## src/rtl/serial_cmp_pkg.sv

```systemverilog
// Shared types for the serial word comparator.
// State encoding, pair result bundle and result constants.
package serial_cmp_pkg;

  typedef enum logic [1:0] {
    IDLE,
    SHIFT,
    DONE
  } state_t;

  typedef struct packed {
    logic gt;
    logic eq;
    logic lt;
  } cmp_res_t;

  localparam cmp_res_t RES_EQ   = 3'b010;
  localparam cmp_res_t RES_NONE = 3'b000;

endpackage

```

## src/rtl/serial_word_comparator_if.sv

```systemverilog
// Beat input and result output handshake bundle.
// Parity outputs exist only when PARITY_CHK_EN is defined.
interface serial_word_comparator_if;

  logic       in_valid;
  logic       in_ready;
  logic [1:0] a_pair;
  logic [1:0] b_pair;
  logic       out_valid;
  logic       out_ready;
  logic       gt;
  logic       eq;
  logic       lt;
  logic       busy;
`ifdef PARITY_CHK_EN
  logic       par_a;
  logic       par_b;
`endif

  modport slave (
    input  in_valid,
    input  a_pair,
    input  b_pair,
    input  out_ready,
    output in_ready,
    output out_valid,
    output gt,
    output eq,
    output lt,
`ifdef PARITY_CHK_EN
    output par_a,
    output par_b,
`endif
    output busy
  );

  modport master (
    output in_valid,
    output a_pair,
    output b_pair,
    output out_ready,
    input  in_ready,
    input  out_valid,
    input  gt,
    input  eq,
    input  lt,
`ifdef PARITY_CHK_EN
    input  par_a,
    input  par_b,
`endif
    input  busy
  );

endinterface

```

## src/rtl/serial_word_comparator_pair_cmp.sv

```systemverilog
// Combinational 2-bit magnitude compare.
// Produces a one-hot {gt, eq, lt} result.
module pair_cmp
  import serial_cmp_pkg::*;
(
  input  logic [1:0] a_pair,
  input  logic [1:0] b_pair,
  output cmp_res_t   res
);

  always_comb begin
    res = RES_NONE;
    unique case (1'b1)
      (a_pair > b_pair):  res = 3'b100;
      (a_pair == b_pair): res = RES_EQ;
      default:            res = 3'b001;
    endcase
  end

endmodule

```

## src/rtl/serial_word_comparator.sv

```systemverilog
// MSB-first serial word compare with sticky result and valid/ready output.
// Define PARITY_CHK_EN to add per-operand word parity outputs.
module serial_word_comparator
  import serial_cmp_pkg::*;
#(
  parameter int N_PAIRS = 4
) (
  input logic clk,
  input logic rst_n,
  serial_word_comparator_if.slave bus
);

  localparam int CW = $clog2(N_PAIRS + 1);
  localparam logic [CW-1:0] LAST = CW'(N_PAIRS - 1);

  state_t        state;
  state_t        state_nxt;
  logic [CW-1:0] cnt;
  cmp_res_t      acc;
  cmp_res_t      pr;
  logic          take;
  logic          done;

  pair_cmp u_pair (
    .a_pair(bus.a_pair),
    .b_pair(bus.b_pair),
    .res   (pr)
  );

  assign done          = (state == DONE);
  assign take          = bus.in_valid && bus.in_ready;
  assign bus.in_ready  = !done;
  assign bus.busy      = (state == SHIFT);
  assign bus.out_valid = done;
  assign bus.gt        = done & acc.gt;
  assign bus.eq        = done & acc.eq;
  assign bus.lt        = done & acc.lt;

  always_comb begin
    state_nxt = state;
    unique case (state)
      IDLE:
        if (take)
          state_nxt = (N_PAIRS == 1) ? DONE : SHIFT;
      SHIFT:
        if (take && cnt == LAST)
          state_nxt = DONE;
      DONE:
        if (bus.out_ready)
          state_nxt = IDLE;
      default:
        state_nxt = IDLE;
    endcase
  end

  // Once a pair decides gt/lt, later pairs are ignored.
  always_ff @(posedge clk or negedge rst_n) begin
    if (!rst_n) begin
      state <= IDLE;
      cnt   <= '0;
      acc   <= RES_NONE;
    end else begin
      state <= state_nxt;
      if (done) begin
        if (bus.out_ready) begin
          cnt <= '0;
          acc <= RES_NONE;
        end
      end else if (take) begin
        if (state == IDLE) begin
          cnt <= CW'(1);
          acc <= pr;
        end else begin
          cnt <= cnt + CW'(1);
          if (acc.eq)
            acc <= pr;
        end
      end
    end
  end

`ifdef PARITY_CHK_EN
  logic par_a_q;
  logic par_b_q;

  assign bus.par_a = done & par_a_q;
  assign bus.par_b = done & par_b_q;

  always_ff @(posedge clk or negedge rst_n) begin
    if (!rst_n) begin
      par_a_q <= 1'b0;
      par_b_q <= 1'b0;
    end else if (done) begin
      if (bus.out_ready) begin
        par_a_q <= 1'b0;
        par_b_q <= 1'b0;
      end
    end else if (take) begin
      par_a_q <= (state == IDLE ? 1'b0 : par_a_q) ^ (^bus.a_pair);
      par_b_q <= (state == IDLE ? 1'b0 : par_b_q) ^ (^bus.b_pair);
    end
  end
`endif

endmodule

```

## src/flat_wrapper.sv

```systemverilog
// flat-port wrapper written by rule: the top's interface ports become plain ports
module serial_word_comparator_flat import serial_cmp_pkg::*;
#(
  parameter int N_PAIRS = 4
)
  (clk, rst_n, bus_in_valid, bus_a_pair, bus_b_pair, bus_out_ready, bus_in_ready, bus_out_valid, bus_gt, bus_eq, bus_lt, bus_busy);
  serial_word_comparator_if bus_i ();
  input logic clk;
  input logic rst_n;
  input wire logic [$bits(bus_i.in_valid)-1:0] bus_in_valid;
  input wire logic [$bits(bus_i.a_pair)-1:0] bus_a_pair;
  input wire logic [$bits(bus_i.b_pair)-1:0] bus_b_pair;
  input wire logic [$bits(bus_i.out_ready)-1:0] bus_out_ready;
  output wire logic [$bits(bus_i.in_ready)-1:0] bus_in_ready;
  output wire logic [$bits(bus_i.out_valid)-1:0] bus_out_valid;
  output wire logic [$bits(bus_i.gt)-1:0] bus_gt;
  output wire logic [$bits(bus_i.eq)-1:0] bus_eq;
  output wire logic [$bits(bus_i.lt)-1:0] bus_lt;
  output wire logic [$bits(bus_i.busy)-1:0] bus_busy;
  assign bus_i.in_valid = bus_in_valid;
  assign bus_i.a_pair = bus_a_pair;
  assign bus_i.b_pair = bus_b_pair;
  assign bus_i.out_ready = bus_out_ready;
  assign bus_in_ready = bus_i.in_ready;
  assign bus_out_valid = bus_i.out_valid;
  assign bus_gt = bus_i.gt;
  assign bus_eq = bus_i.eq;
  assign bus_lt = bus_i.lt;
  assign bus_busy = bus_i.busy;
  serial_word_comparator #(.N_PAIRS(N_PAIRS)) u_core (.clk(clk), .rst_n(rst_n), .bus(bus_i));
endmodule
```

## config.mk

```make
export PLATFORM = ihp-sg13g2
export DESIGN_NAME = serial_word_comparator_flat
export DESIGN_NICKNAME = d
export VERILOG_FILES = /design/src/rtl/serial_cmp_pkg.sv /design/src/rtl/serial_word_comparator_if.sv /design/src/rtl/serial_word_comparator_pair_cmp.sv /design/src/rtl/serial_word_comparator.sv /design/src/flat_wrapper.sv
export SDC_FILE = /design/constraint.sdc
export NUM_CORES = 1
export LEC_CHECK = 0
export ABC_AREA = 1
export BUFFER_PORTS_ARGS = -buffer_cell sg13g2_buf_2
export CAP_MARGIN = 20
export CORE_AREA = 20 20 83 86
export CTS_CLUSTER_DIAMETER = 100
export DETAILED_ROUTE_END_ITERATION = 10
export DIE_AREA = 0 0 103 106
export GPL_TIMING_DRIVEN = 0
export SYNTH_ARGS = -nofsm -noshare
export SYNTH_HDL_FRONTEND = slang
export SYNTH_SLANG_ARGS = --single-unit
```

## constraint.sdc

```tcl
create_clock -name clk -period 1.35 [get_ports clk]
set_input_delay 0.135 -clock clk [delete_from_list [all_inputs] [get_ports clk]]
set_output_delay 0.135 -clock clk [all_outputs]
set_load 0.01 [all_outputs]
```

==> results_dict.tcl, run 1 <==
set metrics [dict create \
    worst_slack_ns 0.463 \
    nets 91 \
    dpl_cell_area_sq_um 974 \
    viasPerCell 5.47 \
    min_period_over_period 0.657 \
    synth_top_area_share 0.458 \
    wl_per_cell_um 20.2 \
    whs_ns 0.216 \
    wl_metal2_um 885 \
    well_tap_count 0 \
    arrival_ns 0.92 \
    die-area_sq_um 10900 \
    required_ns 1.38 \
    numPlacedInstances 78 \
    yosys_warnings 1 \
    dr_wl_metal3_um 703 \
    startpoint_type "flop" \
    fin_setup_tns_ns 0 \
    rrSetupSlack_ns 0.46 \
    ys_seq_area_frac 0.458 \
    rows 16 \
    crit_slowest_cell "dfrbpq_1" \
    clock_skew_ns 0.00170 \
    die_h_um 106 \
    insertion_delay_ns 0.15 \
    layoutNonFillerInstCount 81 \
    max_freq_ghz 1.13 \
    avgSynthCellArea_sq_um 13.2 \
    cts_setup_buffers 0 \
    antenna_found_initial 0 \
    ant_nets 0 \
    slowest_delay_ns 0.27 \
    setup_viol_count_final 0 \
    gr-total-overflow 0 \
    p_per_area_nw_per_um2 784 \
    place.gp.congestion 0.514 \
    clk_root_buffer_cell "buf_2" \
    vdd_drop_max_uv 4070 \
    drv_fanout 0 \
    syn-num-nets 73 \
    dp_hpwl_um 1310 \
    relSlewSlack 0.926 \
    cts_made_buffers 3 \
    ys_ff_latch 8 \
    synth.largest_area_cell "dfrbpq_1" \
    critPathMaxFanout 7 \
    clk_pin_slew_worst_paths_ns 0.05 \
    drc_errors 0 \
    fin_area_sq_um 1000 \
    hold_viol 0 \
    dr_wl_metal4_um 50 \
    fin_crit_ns 0.887 \
    cpMostUsedCell "nand2_1" \
    initialDrtViolationCount 30 \
    hold_buffers 0 \
    start_util 0.227 \
    critPathKind "reg -> reg" \
    cts_sinks 8 \
    finish.utilization 0.265 \
    cap_violations 0 \
    synth_area_leaders "dfrbpq_1, nand2_1, nor2_1" \
    final_cell_mix "buf_2, nand2_1, nor2_1, dfrbpq_1, inv_1" \
    post-place-ws_ns 0.467 \
    maxSlewViolCount 0 \
    first_pass_iters 3 \
    grt_pass1_wl_um 2790 \
    final_common_cell "buf_2" \
    yosys.cell_types.count 13 \
    grt_usage 0.0241 \
    drt_wl_total_um 1640 \
    rsz0062_at_grt "no" \
    antennaDiodeCount 0 \
    ctsResizeCount 0 \
    die_w_um 103 \
    p_leak_nw 175 \
    area_delta_synth_final_pct 16.9 \
    power_mw 0.786 \
    syn_inst 65 \
    cts_tree "done" \
    cts.path.max_buffers 2 \
    core_sq_um 3770 \
    ios 14 \
    crit_chain "inv_4, nand2_2, nand3_1, nor2_2, nand2_1, nand2_1" \
    status "complete, no violations" \
    htreeDepth 1 \
    synth_area_sq_um 856 \
    tightest_slew_ns 0.186 \
    dr_total_vias 443 \
    grt_pass1_vias 480 \
    grt_max_degree 9 \
    drive_gt1_frac 0.259 \
    worstHoldPathType "in -> reg" \
    io_buffers 13 \
    end_kind "flop" \
]
worst max-delay path, delay by kind of cell (launching register included):
family / cells / cell delay, ns
buf+inv: 1 / 0.06
flops: 1 / 0.27
simple gates: 5 / 0.44
logic make-up (layout without fill, tap and decap cells):
kind of cell           after synthesis  count (layout)  share of synthesized area
AO/OA/AOI/OAI                       11              11                      0.117
XOR/XNOR                             1               1                     0.0169
AND/OR/NAND/NOR                     37              37                      0.352
flip-flops                           8               8                      0.458
buffers and inverters                8              24                     0.0572
per-layer routing:
layer / global-route usage / part of all wire
Metal5: 0 / 0
Metal4: 0 / 0.030
Metal3: 0.0382 / 0.43
Metal2: 0.0616 / 0.54
registers in the layout, summed over array words and instances (netlist names):
signal        count
u_core.acc        3
u_core.cnt        3
u_core.state      2
power breakdown:
group,internal (mW),switching (mW)
Sequential,0.445,0.0484
Combinational,0.0919,0.107
Clock,0.0439,0.0483
Total,0.581,0.204
synth_stat cells (all sizes together):
cell / instances
inv: 8
o21ai: 5
a21oi: 6
nand2b: 2
dfrbpq: 8
nor2: 10
xnor2: 1
nand3: 5
nand2: 17
nor2b: 3
path summary, 6_finish.rpt:
kind,start,cells past startpoint,endpoint
worst max-delay path,u_core.state[0],6,u_core.acc[2]
worst min-delay path,bus_out_ready,4,u_core.state[1]
worst max register to register,u_core.state[0],6,u_core.acc[2]
worst min register to register,u_core.acc[1],2,u_core.acc[1]
max in group asynchronous,rst_n,1,u_core.state[1]
min in group asynchronous,rst_n,1,u_core.acc[1]
cell type report:
class / instances / area, sq um
clock buffers: 3 / 27.2
flip-flops and latches: 8 / 392
inverters: 8 / 49.0
fillers: 277 / 2770
repair buffers: 13 / 118
multi-input cells: 49 / 415
Note: power is estimated with default switching activity, not from simulation.
==> inputs of run 2 (changes only) <==
==> constraint.sdc (replaced) <==
create_clock -name clk -period 0.89 [get_ports clk]
set_input_delay 0.089 -clock clk [delete_from_list [all_inputs] [get_ports clk]]
set_output_delay 0.089 -clock clk [all_outputs]
set_load 0.01 [all_outputs]
==> run 2 against run 1 <==
Cell area rose by 2.9%. Via count is 4.5% higher. Clock-buffer cell count unchanged. Hold slack got worse by 0.047 ns. Register-to-register slack got worse by 0.39 ns. Global-route usage stayed put. Wire length grew 0.30%. Setup slack got worse by 0.39 ns. Clock skew is essentially flat. Sequential power grew 53%. Fmax increased by 9.1%. Sequential cell count stayed put. Largest cell class unchanged. Highest routed layer unchanged.
==> results_dict.tcl, run 2 (same netlist as run 1, synthesis figures left out) <==
set metrics [dict create \
    dp_hpwl_um 1310 \
    relSlewSlack 0.939 \
    p_int_mw 0.894 \
    viasPerCell 5.51 \
    ios 14 \
    cts.path.max_buffers 2 \
    vdd_drop_max_uv 6420 \
    critPathMaxFanout 7 \
    tightest_slew_ns 0.152 \
    clock_skew_ns 0.00162 \
    metal3_usage 0.0382 \
    hold_viol 0 \
    rrSetupSlack_ns 0.08 \
    end_kind "flop" \
    well_tap_count 0 \
    die_h_um 106 \
    final_cell_mix "buf_2, nand2_1, nor2_1, inv_1" \
    dr_total_vias 463 \
    grt.busiest_layer "Metal2" \
    rows 16 \
    p_comb_frac 0.259 \
    cts_sinks 8 \
    reg.largest.list "u_core.acc: 3 flops, u_core.cnt: 3 flops, u_core.state: 2 flops" \
    final_common_cell "buf_2" \
    worstHoldPathType "in -> reg" \
    cts_made_buffers 3 \
    p_leak_nw 174 \
    first_pass_iters 4 \
    post-place-ws_ns 0.00707 \
    drive_gt1_frac 0.286 \
    area_delta_synth_final_pct 20.3 \
    power.share.clock 0.116 \
    startpoint_type "flop" \
    nets 94 \
    io_buffers 13 \
    fin_crit_ns 0.813 \
    arrival_ns 0.85 \
    power.share.switching 0.259 \
    grt_util_metal2 0.0616 \
    worst_slack_ns 0.0769 \
    status "complete, no violations" \
    fillers 272 \
    ant_nets 0 \
    htreeDepth 1 \
    grt_pass1_wl_um 2790 \
    cap_violations 0 \
    drt_wl_total_um 1650 \
    crit_slowest_cell "dfrbpq_2" \
    grt_max_degree 9 \
    antenna_found_initial 0 \
    p_per_area_nw_per_um2 1170 \
    cts_tree "done" \
    pwr-share-seq 0.625 \
    die-area_sq_um 10900 \
    clk_pin_slew_worst_paths_ns 0.05 \
    drv_fanout 0 \
    setup_viol_count_final 0 \
    switchingPower_mw 0.313 \
    die_w_um 103 \
    place.gp.congestion 0.514 \
    fin_setup_tns_ns 0 \
    insertion_delay_ns 0.15 \
    grt_usage 0.0241 \
    antennaDiodeCount 0 \
    initialDrtViolationCount 43 \
    rsz0062_at_grt "no" \
    required_ns 0.93 \
    critPathKind "reg -> reg" \
    grt_pass1_vias 483 \
    core_sq_um 3770 \
    max_freq_ghz 1.23 \
    gr-total-overflow 0 \
    drc_errors 0 \
    slowest_delay_ns 0.24 \
    finish.utilization 0.273 \
    whs_ns 0.169 \
    wl_per_cell_um 19.6 \
    crit_chain "inv_4, nand2_2, nand3_1, buf_1, nand3_1, nand2_1" \
    min_period_over_period 0.914 \
    cpMostUsedCell "nand3_1" \
    clk_root_buffer_cell "buf_2" \
    grt_use_metal4 0 \
    start_util 0.227 \
    maxSlewViolCount 0 \
]
-- run 2: power by group through the flow --
stage | combinational, mW | sequential [mW] | clock, mW
detailed placement | 0.301 | 0.756 | 0
global placement | 0.295 | 0.753 | 0
CTS | 0.310 | 0.750 | 0.148
finish | 0.312 | 0.754 | 0.140
global route | 0.359 | 0.771 | 0.167
floorplan | 0.224 | 0.736 | 0
-- run 2: what timing repair did --
item	4_1_cts	5_1_grt
pin swaps	1	1
setup buffers	2	1
setup endpoints to repair	1	8
hold buffers	0	0
resized for setup	0	3
endpoints found under the hold margin	0	0
-- run 2: final cells by class --
type / count / area [sq um] / share of cell area
Multi-Input combinational cell: 49 / 419 / 0.407
Sequential cell: 8 / 396 / 0.384
Timing Repair Buffer: 16 / 140 / 0.136
Inverter: 8 / 49.0 / 0.0475
Clock buffer: 3 / 27.2 / 0.0264
-- run 2: per-layer routing --
metal / up-vias / wire, um
Metal5: - / 0
Metal4: 0 / 55
Metal3: 7 / 708
Metal2: 205 / 881
Metal1: 251 / -
-- run 2: worst max-delay path: cells and delay by family, from the launching register on --
family | cells | cell delay [ns]
flops | 1 | 0.24
simple gates | 4 | 0.30
buf+inv | 2 | 0.16
-- run 2: worst paths after layout --
check	start	cells after the start	endpoint
min in group asynchronous	rst_n	1	u_core.acc[1]
setup / recovery	u_core.state[0]	6	u_core.acc[2]
hold reg to reg	u_core.acc[1]	2	u_core.acc[1]
hold / removal	bus_out_ready	4	u_core.state[1]
max in group asynchronous	rst_n	1	u_core.state[1]
setup reg to reg	u_core.state[0]	6	u_core.acc[2]
-- run 2: metrics by stage --
| step | power (mW) | cell area (sq um) | cells |
|---|---|---|---|
| floorplan | 0.960 | 856 | 65 |
| global route | 1.30 | 1030 | 84 |
| finish | 1.21 | 1030 | 84 |
| global placement | 1.05 | 974 | 78 |
| CTS | 1.21 | 1020 | 83 |
| detailed placement | 1.06 | 974 | 78 |
